## src/rtl/img2col_sched.sv

```systemverilog
// Scheduler for one img2col layer pass: fills K-1 window rows, then streams
// tap/PU/round indices to the PU array, with ready/valid stalls on both sides.
module img2col_sched #(
    parameter int NUM_PU     = 28,
    parameter int KSIZE      = 5,
    parameter int NUM_ROUNDS = 28,
    parameter int CW         = 6
) (
    input  logic          clk,
    input  logic          rst,
    input  logic          start,
    input  logic          abort,
    input  logic          fill_ready,
    input  logic          map_ready,
    output logic          fill_valid,
    output logic          map_valid,
    output logic [CW-1:0] pu_add,
    output logic [CW-1:0] pu_no,
    output logic [CW-1:0] row_no,
    output logic [CW-1:0] round,
    output logic          busy,
    output logic          done
);

    typedef enum logic [1:0] {
        IDLE = 2'd0,
        FILL = 2'd1,
        RUN  = 2'd2,
        DONE = 2'd3
    } state_t;

    localparam logic [CW-1:0] TAP_LAST   = CW'(KSIZE - 1);
    localparam logic [CW-1:0] PU_LAST    = CW'(NUM_PU - 1);
    localparam logic [CW-1:0] ROW_FILL   = CW'(KSIZE - 2);
    localparam logic [CW-1:0] ROW_RUN    = CW'(KSIZE - 1);
    localparam logic [CW-1:0] ROUND_LAST = CW'(NUM_ROUNDS - 1);

    state_t        state_reg;
    logic [CW-1:0] pu_add_reg;
    logic [CW-1:0] pu_no_reg;
    logic [CW-1:0] row_no_reg;
    logic [CW-1:0] round_reg;
    logic          fill_valid_reg;
    logic          map_valid_reg;
    logic          busy_reg;
    logic          done_reg;

    logic tap_last;
    logic pu_last;
    logic fill_last;
    logic run_last;

    assign tap_last  = (pu_add_reg == TAP_LAST);
    assign pu_last   = (pu_no_reg == PU_LAST);
    assign fill_last = tap_last && pu_last && (row_no_reg == ROW_FILL);
    assign run_last  = tap_last && pu_last && (round_reg == ROUND_LAST);

    always_ff @(posedge clk or posedge rst) begin
        if (rst) begin
            state_reg      <= IDLE;
            pu_add_reg     <= '0;
            pu_no_reg      <= '0;
            row_no_reg     <= '0;
            round_reg      <= '0;
            fill_valid_reg <= 1'b0;
            map_valid_reg  <= 1'b0;
            busy_reg       <= 1'b0;
            done_reg       <= 1'b0;
        end else if (abort && state_reg != IDLE) begin
            // abort beats any beat completing in the same cycle
            state_reg      <= IDLE;
            pu_add_reg     <= '0;
            pu_no_reg      <= '0;
            row_no_reg     <= '0;
            round_reg      <= '0;
            fill_valid_reg <= 1'b0;
            map_valid_reg  <= 1'b0;
            busy_reg       <= 1'b0;
            done_reg       <= 1'b0;
        end else begin
            case (state_reg)
                IDLE: begin
                    pu_add_reg <= '0;
                    pu_no_reg  <= '0;
                    row_no_reg <= '0;
                    round_reg  <= '0;
                    done_reg   <= 1'b0;
                    if (start && !abort) begin
                        state_reg      <= FILL;
                        fill_valid_reg <= 1'b1;
                        busy_reg       <= 1'b1;
                    end
                end
                FILL: begin
                    if (fill_ready) begin
                        if (fill_last) begin
                            state_reg      <= RUN;
                            fill_valid_reg <= 1'b0;
                            map_valid_reg  <= 1'b1;
                            pu_add_reg     <= '0;
                            pu_no_reg      <= '0;
                            row_no_reg     <= ROW_RUN;
                            round_reg      <= '0;
                        end else if (tap_last) begin
                            pu_add_reg <= '0;
                            if (pu_last) begin
                                pu_no_reg  <= '0;
                                row_no_reg <= row_no_reg + 1'b1;
                            end else begin
                                pu_no_reg <= pu_no_reg + 1'b1;
                            end
                        end else begin
                            pu_add_reg <= pu_add_reg + 1'b1;
                        end
                    end
                end
                RUN: begin
                    if (map_ready) begin
                        if (run_last) begin
                            state_reg     <= DONE;
                            map_valid_reg <= 1'b0;
                            done_reg      <= 1'b1;
                            pu_add_reg    <= '0;
                            pu_no_reg     <= '0;
                            row_no_reg    <= '0;
                            round_reg     <= '0;
                        end else if (tap_last) begin
                            pu_add_reg <= '0;
                            if (pu_last) begin
                                pu_no_reg <= '0;
                                round_reg <= round_reg + 1'b1;
                            end else begin
                                pu_no_reg <= pu_no_reg + 1'b1;
                            end
                        end else begin
                            pu_add_reg <= pu_add_reg + 1'b1;
                        end
                    end
                end
                DONE: begin
                    state_reg <= IDLE;
                    done_reg  <= 1'b0;
                    busy_reg  <= 1'b0;
                end
                default: begin
                    state_reg      <= IDLE;
                    fill_valid_reg <= 1'b0;
                    map_valid_reg  <= 1'b0;
                    busy_reg       <= 1'b0;
                    done_reg       <= 1'b0;
                end
            endcase
        end
    end

    assign fill_valid = fill_valid_reg;
    assign map_valid  = map_valid_reg;
    assign pu_add     = pu_add_reg;
    assign pu_no      = pu_no_reg;
    assign row_no     = row_no_reg;
    assign round      = round_reg;
    assign busy       = busy_reg;
    assign done       = done_reg;

endmodule

```

## config.mk

```make
export PLATFORM = asap7
export DESIGN_NAME = img2col_sched
export DESIGN_NICKNAME = d
export VERILOG_FILES = /design/src/rtl/img2col_sched.sv
export SDC_FILE = /design/constraint.sdc
export NUM_CORES = 1
export LEC_CHECK = 0
export ABC_AREA = 1
export BUFFER_PORTS_ARGS = -buffer_cell BUFx2_ASAP7_75t_R
export CAP_MARGIN = 30
export CORE_AREA = 1 1 9.2 9.4
export CORNER = TC
export DETAILED_ROUTE_END_ITERATION = 10
export DIE_AREA = 0 0 10.2 10.4
export PLACE_DENSITY_LB_ADDON = 0.05
export SYNTH_ARGS = -nofsm -noshare
export SYNTH_HDL_FRONTEND = slang
export SYNTH_SLANG_ARGS = --single-unit
```

## constraint.sdc

```tcl
# times in ps, capacitances in fF
create_clock -name clk -period 565 [get_ports clk]
set_clock_uncertainty 20 [all_clocks]
set_input_delay 113 -clock clk [delete_from_list [all_inputs] [get_ports clk]]
set_output_delay 113 -clock clk [all_outputs]
set_load 5 [all_outputs]
```

# --- Yosys cells after proc, flatten, opt, wreduce, memory -nomap -nowiden ---
# Cells that the tools add are included.
classes:
  n_addsub: 4
  multipliers: 0
  div: 0
  magnitude_cmp: 0
  n_eq_ne: 16
  shifts: 0
  n_mux: 55
  n_bitwise: 0
  reduce_logical: 22
ops:
  columns: ["operator", "n"]
  rows:
  - ["two-way mux 6 bit", 27]
  - ["one-hot mux 6 bit (3 select lines)", 4]
  - ["adder 6 x 1 -> 6 bit (second input constant)", 4]
  - ["inequality test 4 bit (second input constant)", 4]
  - ["inequality test 3 bit (second input constant)", 5]
  - ["two-way mux 1 bit", 13]
  - ["equality test 6 x 5 -> 1 bit (second input constant)", 2]
  - ["two-way mux 2 bit", 6]
  - ["AND reduction 6 bit", 2]
  - ["nonzero test 3 bit", 4]
  - ["AND reduction 5 bit", 2]
  - ["one-hot mux 1 bit (2 select lines)", 4]
  - ["one-hot mux 2 bit (4 select lines)", 1]
  - ["equality test 6 x 2 -> 1 bit (second input constant)", 1]
  - ["equality test 6 x 3 -> 1 bit (second input constant)", 1]
  - ["AND reduction 3 bit", 2]
  - ["logical AND 1 bit", 5]
  - ["equality test 2 bit (second input constant)", 2]
  - ["AND reduction 4 bit", 1]
  - ["nonzero test 4 bit", 1]
  - ["equality test 2 x 1 -> 1 bit (second input constant)", 1]
  - ["zero test 2 bit", 1]
  - ["AND reduction 2 bit", 1]
  - ["nonzero test 2 bit", 1]
  - ["other kinds (2)", 2]
word_totals:
  ff_bits: 30
  latchBits: 0
  mem_bits_rw: 0
  mem_bits_ro: 0
  input_bits: 6
  out_inout_bits: 28
  wordCells: 106
  memories: 0

# --- Depth between registers and ports, before layout ---
# Gate-level depths: netlist of run 1.
depth:
  ltp_word: 7
  ltp_mapped: 9
  ltp_nobuf: 9

# --- Worst setup path before layout of run 1 ---
# No wires, ideal clock.
synth_path:
  path_kind: "input port to flip-flop"
  from: "input port abort"
  to: "register pu_no_reg[0], in the netlist pu_no[0]"
  setup_ps: 21.8
  arrival_ps: 284.6
  t_required_ps: 523.2
  slack_ps: 238.5
  stages: 8
  n_path_buf: 1
  path_cell_list: "NOR2x1 > OAI21x1 > NAND2x2 > BUFx6f > AOI21x1 > NAND2x2 > NOR2x2 > NOR2x1"
synth_via:
  elab_chain_cells: 3
  elab_cells_between_ends: 6
  cone_classes: "2 x eq/ne; 1 x mux; 3 x reduce/logical"
synth_rtl:
  columns: ["element", "line_no", "rtl"]
  rows:
  - ["start: declaration", "12", "input logic abort,"]
  - ["logical AND 1 bit (*)", "69", "end else if (abort && state_reg != IDLE) begin"]
  - ["inequality test 3 bit (no source line) or nonzero test 4 bit (tied branches)", null, null]
  - ["AND reduction 3 bit (no source line)", null, null]
  - ["end signal: assignment", "110", "pu_no_reg <= pu_no_reg + 1'b1;"]
  - ["end signal: assignment", "133", "pu_no_reg <= pu_no_reg + 1'b1;"]
  - ["end: declaration", "40", "logic [CW-1:0] pu_no_reg;"]
# Mark *: on every way between the ends. The rest lies on a longest branch, timed or not.
# A chain may end at the register's enable or synchronous reset.

# --- Worst setup path in the final report of run 1 ---
layout_path:
  from: "register pu_add_reg[3], in the netlist pu_add[3]"
  to: "register pu_no_reg[1], in the netlist pu_no[1]"
layout_via:
  elab_chain_cells: 7
  elab_cells_between_ends: 11
  cone_classes: "1 x eq/ne; 7 x mux; 3 x reduce/logical"
layout_rtl:
  columns: ["element", "line_no", "rtl"]
  rows:
  - ["start: declaration", "39", "logic [CW-1:0] pu_add_reg;"]
  - ["start signal: assignment", "113", "pu_add_reg <= pu_add_reg + 1'b1;"]
  - ["start signal: assignment", "136", "pu_add_reg <= pu_add_reg + 1'b1;"]
  - ["equality test 6 x 3 -> 1 bit (*)", "53", "assign tap_last = (pu_add_reg == TAP_LAST);"]
  - ["logical AND 1 bit", "55, 56", null]
  - ["logical AND 1 bit, on equally long branches", "56, 55", null]
  - ["two-way mux 6 bit, on equally long branches", "119, 96", null]
  - ["two-way mux 6 bit, on equally long branches", "118, 95", null]
  - ["one-hot mux 6 bit (3 select lines) (*)", "81", "case (state_reg)"]
  - ["two-way mux 6 bit (*)", "69", null]
# Mark *: on every way between the ends. The rest lies on a longest branch, timed or not. The select of a mux whose other input is x is not followed.

==> results of run 1 <==
[area by class of cell]
cell class / instances / area (µm²)
sequential: 30 / 11.4
timing repair buffer: 33 / 2.41
clock buffer: 6 / 0.539
multi-input combinational: 167 / 18.4
tap: 60 / 1.75
inverter: 50 / 2.36
tie: 30 / 1.31
fill: 430 / 27.9
[final timing paths]
kind                                            start                    end  slack [ps]
worst max-delay path            pu_add[3]$_DFFE_PP0P_   pu_no[1]$_DFFE_PP0P_         209
worst min-delay path                 done$_DFFE_PP0P_       done$_DFFE_PP0P_          38
worst max register to register  pu_add[3]$_DFFE_PP0P_   pu_no[1]$_DFFE_PP0P_         209
worst min register to register       done$_DFFE_PP0P_       done$_DFFE_PP0P_          38
max in group asynchronous                         rst   pu_no[4]$_DFFE_PP0P_         378
min in group asynchronous                         rst  row_no[0]$_DFFE_PP0P_         105
[cell usage after synthesis]
library cell   n  area share (%)
TIEHIx1        1            0.13
NOR2x2         7             3.1
NAND3x1        7             3.4
OAI22x1        2            0.89
INVx1         43             5.8
BUFx3          1            0.27
AO21x1        14             3.7
BUFx6f         3             1.3
AO32x1         1            0.36
OR3x1          1            0.27
INVx2          3            0.54
OA21x2         7             2.2
AND2x2         6             1.6
XOR2x2        10             4.9
NOR2x1        21             5.6
NOR3x1         2            0.98
AOI21x1        8             2.9
NAND3x2        1            0.89
AND3x1         5             1.3
NOR3x2         1            0.89
INVx4          1            0.27
DFFASRHQNx1   30              35
NAND2x2        5             2.2
OAI21x1       27             9.6
INVx3          3            0.67
NAND2x1       42              11
[where the power goes]
part           switching, mW  internal (mW)  total (mW)  leakage [nW]
Clock                 0.0201         0.0149      0.0350         0.580
Combinational          0.104         0.0491       0.153          22.7
Sequential            0.0123         0.0569      0.0692          4.40
[critical path: cells and delay by family, from the launching register on]
family | cells | cell delay, ps
AOI/OAI and AO/OA | 1 | 47
and+or+nand+nor | 6 | 188
DFF | 1 | 80
[cell families (layout without fill, tap and decap cells)]
family,count (synthesis),count (layout)
and+or+nand+nor,98,98
xor gates and xnor gates,10,10
buffers and inverters,54,89
other,1,30
AOI/OAI and AO/OA,59,59
DFF,30,30
[per-layer routing]
metal | GRT usage [%] | part of all wire [%] | vias up
M7 | 0 | 0 | -
M6 | 0 | 0 | 0
M5 | 2.20 | 3.3 | 0
M4 | 2.28 | 6.5 | 25
M3 | 13.9 | 50 | 76
M2 | 15.6 | 40 | 1162
M1 | - | - | 876
==> results.md, run 1 <==
Yosys:
- The number of different library cells used by synthesis comes to 26.
- Each instance of the synthesized netlist takes up on average 0.130 µm².
- The fraction of synthesized cell area in xor and xnor cells is 4.91%.
- The share of the synthesized area in compound gates (AO/OA/AOI/OAI) is 19.7%.
- Synthesis handed over a netlist of 252 instances.
- The post-synthesis simple-gate area fraction is 31.6%.
- The count of warnings emitted by yosys is 1.
- The synthesized area is 32.7 µm².
- The dominant combinational cell family by area after synthesis is simple AND/OR/NAND/NOR gates.
- In this run, synthesis produced a sequential element count of 30.
- Summing the areas of all fa, ha and maj instances in the mapped netlist gives 0% of the synthesized area.
- The sequential area share after synthesis is 34.8%.

Finish:
- The library cell used most frequently in the layout, excluding fill and tap cells, is INVx1.
- Leaving out fill and tap cells, the most frequent cells in the layout are INVx1, NAND2x1, BUFx2.
- The number of nets in the layout is 323.
- Cells fill 57.7% of the core in the end.
- The cell area after layout is 38.1 µm².
- The area growth from synthesis to final layout is 16.6%.
- The post-route netlist has 26.3% of its cells at a drive strength greater than 1.
- Excluding fillers, the count of instances in the completed layout stands at 376.
- The total inserted antenna cells is 0.

Die:
- The floorplan step defined a core boundary enclosing 66.0 µm².
- In this run the vertical extent of the chip is 10.4 µm.
- The area of the die is 106 µm².
- The number of core rows is 30.
- The horizontal die dimension is 10.2 µm.
- The effective utilization at floorplan is 49.5%.
- The I/O pin count is 34.

Place:
- Counting tap cells, the placed design contains a total of 370 instances.
- Summed over all nets, the half-perimeter wirelength after detailed placement is 438 µm.
- The count of buffers added on input and output ports is 33.
- The area of placed instances is 37.6 µm².
- The congestion estimate from routability-driven global placement came to 0.531.
- The minimum setup slack after placement is 181 ps.

Clock network:
- The clock transition at the register clock pins on the worst setup and hold paths after CTS is 27 ps.
- The TritonCTS clock tree is built.
- The clock reaches the later pin of the worst-skew pair after 50 ps.
- In this run the deepest clock path goes through 2 buffers.
- Once the clock tree was built, the resizer swapped 0 gates to a different size.
- The total clock sinks is 30.
- The H-tree generated during clock tree synthesis spans 2 levels.
- The number of clock buffers added by TritonCTS is 5.
- The count of hold buffers inserted by post-cts repair is 0.
- The number of setup buffers added after CTS is 0.
- The root cell of the clock tree is BUFx2.

GRT:
- The number of global-route vias before repair is 2,115.
- The first global-routing pass estimated 945 µm of wire.
- Entering global routing, the biggest net connects 31 pins.
- For this run the aggregate overflow at the end of global routing stands at 0.
- The all-layer global routing usage is 6.97%.

Worst hold path:
- The worst hold path depth is 1.
- The path type of the worst min-delay path is reg -> reg.

Outcome:
- The run finished with clean final reports.

STA:
- On the final layout, the worst hold slack is 37.8 ps.
- The number of endpoints with negative hold slack in the final report is 0.
- The worst-margin pin slew is 256 ps.
- The final setup TNS is 0 ps.
- Setup repair after global routing left no endpoint under its margin.
- Setup violations remaining at the end of the flow were counted as 0.
- The worst-case setup margin in the final layout is 209 ps.
- The number of pins exceeding their max-slew limit in the final report is 0.
- The final critical path takes up 63.1% of the cycle.
- Derived from the worst setup path, the maximum achievable clock frequency is 2810 MHz.
- The final period demand of the worst path is 356 ps.
- The relative max-transition margin is 20.0%.

Worst setup path:
- The worst setup path is launched from a register.
- The critical path's largest stage delay is 80 ps.
- STA classifies the critical path endpoint as a register.
- The worst endpoint data arrival time is 369 ps.
- The signal on the critical path passes through NAND2x1, NOR3x2, NAND2x2, OAI21x1, NAND2x2, NOR2x2, NOR2x1.
- STA puts the critical path data required time at 578 ps.
- The critical path's slowest cell is DFFASRHQNx1.
- The critical path is of the reg -> reg type.
- Of all nets on the critical path, the largest fanout is 11.
- The number of cells on the worst reg-to-reg path is 7.
- The cell type with the highest occurrence count on the critical path is NAND2x2.

Routing:
- The number of vias in the routed layout is 2,139.
- The per-cell via count in the routed design is 5.69.
- The M3 layer wire length in the routed design is 274 µm.
- The routed length per placed instance is 1.47 µm.
- In the detailed route, the total length drawn on M4 is 36 µm.
- The first routing iteration left 24 violations.
- Once detail routing completed, the nets flagged for antenna violations numbered 0.
- The total length of routed wires is 551 µm.
- After detailed routing, the wire length on M2 is 221 µm.
- In the routed design, unresolved DRC markers number 0.
- The first TritonRoute pass finished after 3 iterations.

Flow run:
- Max-cap violations in this run came to 0.

Power and ir drop:
- Power comes to 0.258 mW.
- The reported leakage power is 27.7 nW.
- The ratio of total power to cell area is 6760 nW/µm².
- IR analysis of the VDD net gives a maximum drop of 1380 µV.
No activity file was read; power rests on OpenSTA's default activity.
==> inputs of run 2 (changes only) <==
==> constraint.sdc (replaced) <==
# times in ps, capacitances in fF
create_clock -name clk -period 300 [get_ports clk]
set_clock_uncertainty 20 [all_clocks]
set_input_delay 60 -clock clk [delete_from_list [all_inputs] [get_ports clk]]
set_output_delay 60 -clock clk [all_outputs]
set_load 5 [all_outputs]
==> results.md, run 2 (synthesis results as in run 1) <==
Worst setup path:
- Among all stages on the critical path, the largest delay is contributed by DFFASRHQNx1.
- The worst register-to-register path ends at pu_no[3]$_DFFE_PP0P_.
- The worst setup path is captured at a register.
- The worst endpoint data arrival time is 302 ps (-67 ps).
- The critical path's largest stage delay is 81 ps (about the same).
- The kind of cell with the highest combined delay along the critical path is flip-flops.
- The type of the worst setup path is reg -> reg.
- The number of buffer and inverter instances along the worst setup path is 3 (+3).
- The reg2reg setup slack is 11 ps (-197 ps).
- The worst setup path is launched from a register.
- The largest driver fanout on the critical path came to 5 (-6).
- The data required time at the worst endpoint is 313 ps (-265 ps).
- The reg-to-reg critical path startpoint is state_reg[1]$_DFFE_PP0P_.
- Walking the worst path, the cells encountered are INVx3, NOR2x2, NAND3x2, NAND2x2, BUFx6f, NOR2x1, INVx2, OA21x2, AOI21x1.
- The number of cells on the worst reg-to-reg path is 9 (+2).

Clock network:
- The number of clock buffers inserted by TritonCTS is 5 (unchanged).
- The count of hold buffers inserted by post-cts repair is 0 (unchanged).
- The total clock sinks is 30 (unchanged).
- The count of H-tree levels built during CTS is 2 (unchanged).
- The maximum buffer depth of the clock tree came to 2 (unchanged).
- The source-to-sink clock delay at the later pin of the worst-skew pair came to 51 ps (about the same).
- The clock transition at the register clock pins on the worst setup and hold paths after CTS came to 30 ps (+3 ps).
- TritonCTS built the clock tree.
- The root cell of the clock tree is BUFx2.

Power and ir drop:
- The ratio of total power to cell area was 13,500 nW/µm² (+99%).
- The total power came to 0.559 mW (+120%).
- The reported leakage power is 34.0 nW (+23%).
- The largest voltage drop on the vdd net is 3240 µV (+140%).

GRT:
- The sum of overflow across all layers after global routing is 0 (unchanged).
- The global-route wire length before repair is 988 µm (+4.6%).
- The largest net degree at the start of global routing is 31 (unchanged).
- The all-layer global routing usage is 7.15% (+0.19 points).
- The number of global-route vias before repair is 2,201 (+4.1%).

Place:
- The final HPWL from detailed placement is 455 µm (+4.0%).
- The cell count after placement is 393 (+6.2%).
- The placer congestion estimate is 0.545 (+2.5%).
- The minimum setup slack after placement is 3.32 ps (-178 ps).
- The number of input and output port buffers inserted is 33 (unchanged).

Finish:
- The proportion of layout cells with a drive suffix above 1 was 33.7% (+7.4 points).
- The area growth from synthesis to final layout is 26.8%.
- The number of cells in the finished layout apart from fillers is 410 (+9.0%).
- The total inserted antenna cells came to 0 (unchanged).
- In the layout the commonest cells are INVx1, NAND2x1, BUFx2.
- The number of nets in the layout came to 355 (+9.9%).

Routing:
- The number of vias in the routed layout is 2,323 (+8.6%).
- The final routed DRC violation total was 0 (unchanged).
- The per-cell via count in the routed design is 5.67 (-0.40%).
- The count of antenna-violating nets left after detailed routing is 0 (unchanged).
- The iteration-0 DRC count of the detailed router is 26 (+8.3%).
- The routed length per placed instance is 1.41 µm (-4.0%).
- The total iterations of the first detailed-routing run is 2 (-1).
- The total length of routed wires is 577 µm (+4.7%).

Die:
- The I/O pin count is 34 (unchanged).
- The die extent in y is 10.4 µm (unchanged).
- The area of the die came to 106 µm² (unchanged).
- The effective utilization at floorplan is 49.5% (unchanged).
- The standard cell core area is 66.0 µm² (unchanged).
- The number of core rows was 30 (unchanged).
- The horizontal die dimension is 10.2 µm (unchanged).

STA:
- The worst-case setup margin in the final layout is 11.1 ps (-197 ps).
- The final period demand of the worst path is 289 ps (-67.6 ps).
- The minimum hold slack is 9.78 ps (-28.0 ps).
- The share of the clock period used by the worst path after layout came to 96.3% (+33 points).
- The final setup TNS came to 0 ps (unchanged).
- The number of pins exceeding their max-slew limit in the final report is 0 (unchanged).
- The relative max-transition margin is 71.0% (+51 points).
- The setup-violating endpoint count in the final report came to 0 (unchanged).
- The worst-margin pin slew was 92.9 ps (-163 ps).
- The number of endpoints with negative hold slack in the final report is 0 (unchanged).
- Setup repair after global routing left no endpoint under its margin.
- The maximum frequency from static timing analysis was 3460 MHz (+23%).

Worst hold path:
- The startpoint identified for the worst hold timing path is start.
- The worst hold path depth is 2 (+1).
- The capture endpoint of the worst hold path is busy$_DFFE_PP0P_.
- The path type of the worst min-delay path is in -> reg.

Outcome:
- The flow ran to the end, and the final reports show no timing, DRC or antenna violations.

Flow run:
- The reported max-cap violation count was 0 (unchanged).
-- run 2: cell types whose count changed in the layout (fill, tap and decap cells not counted), sizes merged --
cell,delta
BUF,+34
-- run 2: power breakdown --
group          internal, mW  leakage (nW)  switching [mW]
Clock                0.0452         0.955          0.0415
Sequential            0.107          4.40          0.0124
Combinational         0.134          28.7           0.219
-- run 2: per-stage QoR --
| stage | util [%] | area [µm²] |
|---|---|---|
| floorplan | - | 33.9 |
| global placement | 60.0 | 39.6 |
| detailed placement | 60.0 | 39.6 |
| CTS | 61.4 | 40.5 |
| global route | 62.7 | 41.4 |
| finish | 62.7 | 41.4 |
-- run 2: metal layers --
metal | global-route usage [%] | wire, µm | vias to the layer above
M4 | 2.16 | 43 | 22
M1 | - | - | 942
M5 | 1.57 | 14 | 0
M3 | 14.4 | 290 | 97
M2 | 16.8 | 229 | 1262
M7 | 0 | 0 | -
M6 | 0 | 0 | 0
-- run 2: what timing repair did --
action                     CTS  global route
pin swaps                    1             5
setup buffers                1             8
gates resized for setup      0             2
setup endpoints to repair    2            20
gates cloned                 0             0
-- run 2: worst max-delay path by stage --
stage,depth (start not counted),endpoint,startpoint,slack (ps)
2_1_floorplan,8,map_valid$_DFFE_PP0P_,pu_add[3]$_DFFE_PP0P_,-0.8
3_3_place_gp,7,pu_add[3]$_DFFE_PP0P_,state_reg[0]$_DFFE_PP0P_,5
3_5_place_dp,8,pu_no[0]$_DFFE_PP0P_,abort,3
4_1_cts,7,pu_no[0]$_DFFE_PP0P_,state_reg[1]$_DFFE_PP0P_,0.5
5_1_grt,7,pu_no[1]$_DFFE_PP0P_,state_reg[1]$_DFFE_PP0P_,0.8
6_report,9,pu_no[3]$_DFFE_PP0P_,state_reg[1]$_DFFE_PP0P_,11
-- run 2: cell type report --
class                           instances  area, µm²
Clock buffer                            8      0.816
Fill cell                             418       24.6
Inverter                               50       2.38
Multi-Input combinational cell        167       18.4
Sequential cell                        30       11.4
Tap cell                               60       1.75
Tie cell                               30       1.31
Timing Repair Buffer                   65       5.44
-- run 2: worst register-to-register path, stage by stage (launching register included) --
cell,delay (ps)
DFFASRHQNx1,81
INVx3,21
NOR2x2,17
NAND3x2,25
NAND2x2,19
BUFx6f,25
NOR2x1,13
INVx2,12
OA21x2,26
AOI21x1,12
==> inputs of run 3 (changes only) <==
--- a/config.mk
+++ b/config.mk
@@ -8,10 +8,12 @@
 export ABC_AREA = 1
 export BUFFER_PORTS_ARGS = -buffer_cell BUFx2_ASAP7_75t_R
 export CAP_MARGIN = 30
-export CORE_AREA = 1 1 9.2 9.4
+export CELL_PAD_IN_SITES_DETAIL_PLACEMENT = 0
+export CELL_PAD_IN_SITES_GLOBAL_PLACEMENT = 1
+export CORE_AREA = 1 1 10 10.2
 export CORNER = TC
 export DETAILED_ROUTE_END_ITERATION = 10
-export DIE_AREA = 0 0 10.2 10.4
+export DIE_AREA = 0 0 11 11.2
 export PLACE_DENSITY_LB_ADDON = 0.05
 export SYNTH_ARGS = -nofsm -noshare
 export SYNTH_HDL_FRONTEND = slang
==> results.md, run 3 (synthesis results as in run 1) <==
Outcome:
- The flow ran to the end, and the final reports show no timing, DRC or antenna violations.

STA:
- The worst-case setup margin in the final layout is 9.01 ps (-2.14 ps).
- The final setup TNS is 0 ps (unchanged).
- The maximum frequency from static timing analysis is 3440 MHz (-0.73%).
- The worst-margin pin slew is 93.1 ps (+0.202 ps).
- The final period demand of the worst path is 291 ps (+2.14 ps).
- The setup-violating endpoint count in the final report is 0 (unchanged).
- The share of the clock period used by the worst path after layout was 97.0% (+0.71 points).
- The number of endpoints with negative hold slack in the final report was 0 (unchanged).
- Setup repair after global routing could not meet its margin everywhere.
- The relative max-transition margin is 70.9% (about the same).
- The number of pins exceeding their max-slew limit in the final report is 0 (unchanged).

Clock network:
- The total clock sinks is 30 (unchanged).
- The clock transition at the register clock pins on the worst setup and hold paths after CTS is 33 ps (+3 ps).
- The root cell of the clock tree is BUFx2.
- The number of clock buffers inserted by TritonCTS came to 5 (unchanged).
- The count of H-tree levels built during CTS was 2 (unchanged).
- The source-to-sink clock delay at the later pin of the worst-skew pair is 52 ps (about the same).
- The count of hold buffers inserted by post-cts repair was 0 (unchanged).
- The maximum buffer depth of the clock tree is 2 (unchanged).
- The TritonCTS clock tree is built.

Worst setup path:
- The critical path capture point type is a register.
- The reg2reg setup slack came to 9 ps (-2 ps).
- The data required time at the worst endpoint is 315 ps (+2 ps).
- In this run the critical register-to-register path is launched from state_reg[1]$_DFFE_PP0P_.
- The type of the worst setup path is reg -> reg.
- On the critical path, the stage with the largest delay is an instance of DFFASRHQNx1.
- The endpoint identified for the worst register-to-register timing path is pu_no[3]$_DFFE_PP0P_.
- The critical path goes through INVx3, NOR2x2, NAND3x2, NAND2x2, BUFx6f, NOR2x1, INVx1, OA21x2, AOI21x1.
- The critical path's largest stage delay is 82 ps (about the same).
- The number of cells on the worst reg-to-reg path is 9 (unchanged).
- The largest driver fanout on the critical path was 5 (unchanged).
- The worst setup path is launched from a register.
- The worst endpoint data arrival time came to 306 ps (+4 ps).

Die:
- The horizontal die dimension is 11 µm (+7.8%).
- The effective utilization at floorplan came to 40.9% (-8.6 points).
- The I/O pin count is 34 (unchanged).
- The area of the die is 123 µm² (+16%).
- The standard cell core area is 79.9 µm² (+21%).
- The number of core rows came to 33 (+10%).
- The die extent in y is 11.2 µm (+7.7%).

Place:
- The final HPWL from detailed placement is 479 µm (+5.2%).
- The placer congestion estimate is 0.541 (-0.62%).
- The number of input and output port buffers inserted is 33 (unchanged).
- The cell count after placement is 402 (+2.3%).
- The minimum setup slack after placement was -1.61 ps (-4.93 ps).

Flow run:
- The reported max-cap violation count is 0 (unchanged).

Finish:
- Leaving out fill and tap cells, the most frequent cell in the layout is INVx1.
- The number of cells in the finished layout apart from fillers is 421 (+2.7%).
- The total inserted antenna cells was 0 (unchanged).
- The end-of-flow core utilization came to 52.7% (-10 points).
- The proportion of layout cells with a drive suffix above 1 came to 34.9% (+1.2 points).
- The top cell types in the final layout, fill and taps aside, are INVx1, NAND2x1, BUFx2.
- The number of nets in the layout is 360 (+1.4%).
- Compared with the post-synthesis result, the final layout area differs by 28.9%.

Worst hold path:
- The capture endpoint of the worst hold path is busy$_DFFE_PP0P_.
- The worst hold path depth was 2 (unchanged).
- The path type of the worst min-delay path is in -> reg.
- The startpoint of the tightest hold check path is start.

Power and ir drop:
- The reported leakage power came to 35.0 nW (+2.9%).
- The largest voltage drop on the vdd net is 3190 µV (-1.6%).
- The ratio of total power to cell area is 13,400 nW/µm² (-0.33%).

Routing:
- The total length of routed wires came to 604 µm (+4.7%).
- The final routed DRC violation total is 0 (unchanged).
- The count of antenna-violating nets left after detailed routing is 0 (unchanged).
- The total iterations of the first detailed-routing run is 2 (unchanged).
- The per-cell via count in the routed design is 5.50 (-2.9%).
- The iteration-0 DRC count of the detailed router is 31 (+19%).
- The number of vias in the routed layout is 2,316 (-0.30%).
- The routed length per placed instance was 1.43 µm (+1.9%).

GRT:
- The all-layer global routing usage is 6.30% (-0.85 points).
- The number of global-route vias before repair is 2,213 (+0.55%).
- The largest net degree at the start of global routing came to 31 (unchanged).
- The global-route wire length before repair is 1010 µm (+1.8%).
- The sum of overflow across all layers after global routing is 0 (unchanged).
## run 3: cell types whose count changed in the layout (fill, tap and decap cells not counted)
cell / change
BUFx2: -1
INVx1: +1
NOR2x2: +1
INVx3: +1
NOR2x1: -1
NAND2x2: +1
BUFx10: +1
BUFx8: -1
INVx2: -1
BUFx3: +6
NAND2x1: -1
BUFx6f: -1
## run 3: where the power goes
part | switching [mW] | internal, mW
clock | 0.0458 | 0.0461
sequential | 0.0128 | 0.107
combinational | 0.220 | 0.135
## run 3: routing by layer
metal	vias to the layer above	track usage, %	wire [µm]
M4	23	1.82	34
M3	76	12.1	285
M6	0	0	0
M1	952	-	-
M5	0	1.99	22
M2	1265	14.9	262
M7	-	0	0
## run 3: cell type report
| type | count | area, µm² |
|---|---|---|
| clock buffers | 7 | 0.773 |
| clock inverters | 1 | 0.0729 |
| fillers | 466 | 37.7 |
| inverters | 50 | 2.36 |
| multi-input cells | 167 | 18.5 |
| flip-flops and latches | 30 | 11.4 |
| well taps | 66 | 1.92 |
| tie cells | 30 | 1.31 |
| repair buffers | 70 | 5.82 |
## run 3: worst max-delay path, delay by kind of cell, from the launching register on
kind / cells / cell delay [ps]
flip-flops: 1 / 82
AND/OR/NAND/NOR: 4 / 71
buffers and inverters: 3 / 59
AO/OA/AOI/OAI: 2 / 39
## run 3: what timing repair did
| item | CTS | global route |
|---|---|---|
| resized for setup | 1 | 4 |
| endpoints found under the setup margin | 8 | 16 |
| pin swaps | 1 | 9 |
| setup buffers | 4 | 7 |
| endpoints found under the hold margin | 0 | 0 |
## run 3: how the worst max path moves through the flow
stage	to	from	cells after the start	slack, ps
after CTS	pu_no[1]$_DFFE_PP0P_	pu_no[3]$_DFFE_PP0P_	9	1
after floorplan	map_valid$_DFFE_PP0P_	pu_add[3]$_DFFE_PP0P_	8	-0.8
final	pu_no[3]$_DFFE_PP0P_	state_reg[1]$_DFFE_PP0P_	9	9
after detailed placement	row_no[5]$_DFFE_PP0P_	pu_no[0]$_DFFE_PP0P_	9	-2
after global placement	round[1]$_DFFE_PP0P_	state_reg[1]$_DFFE_PP0P_	8	3
after global routing	state_reg[0]$_DFFE_PP0P_	round[1]$_DFFE_PP0P_	9	-2
## run 3: through the flow
step / instance area, µm² / total power [mW] / hold slack (ps)
after detailed placement: 40.0 / 0.458 / 39.1
final: 42.1 / 0.566 / 7.90
after CTS: 41.3 / 0.560 / 7.29
after floorplan: 33.9 / 0.393 / 36.4
after global routing: 42.1 / 0.587 / 5.64
after global placement: 40.0 / 0.458 / 38.5
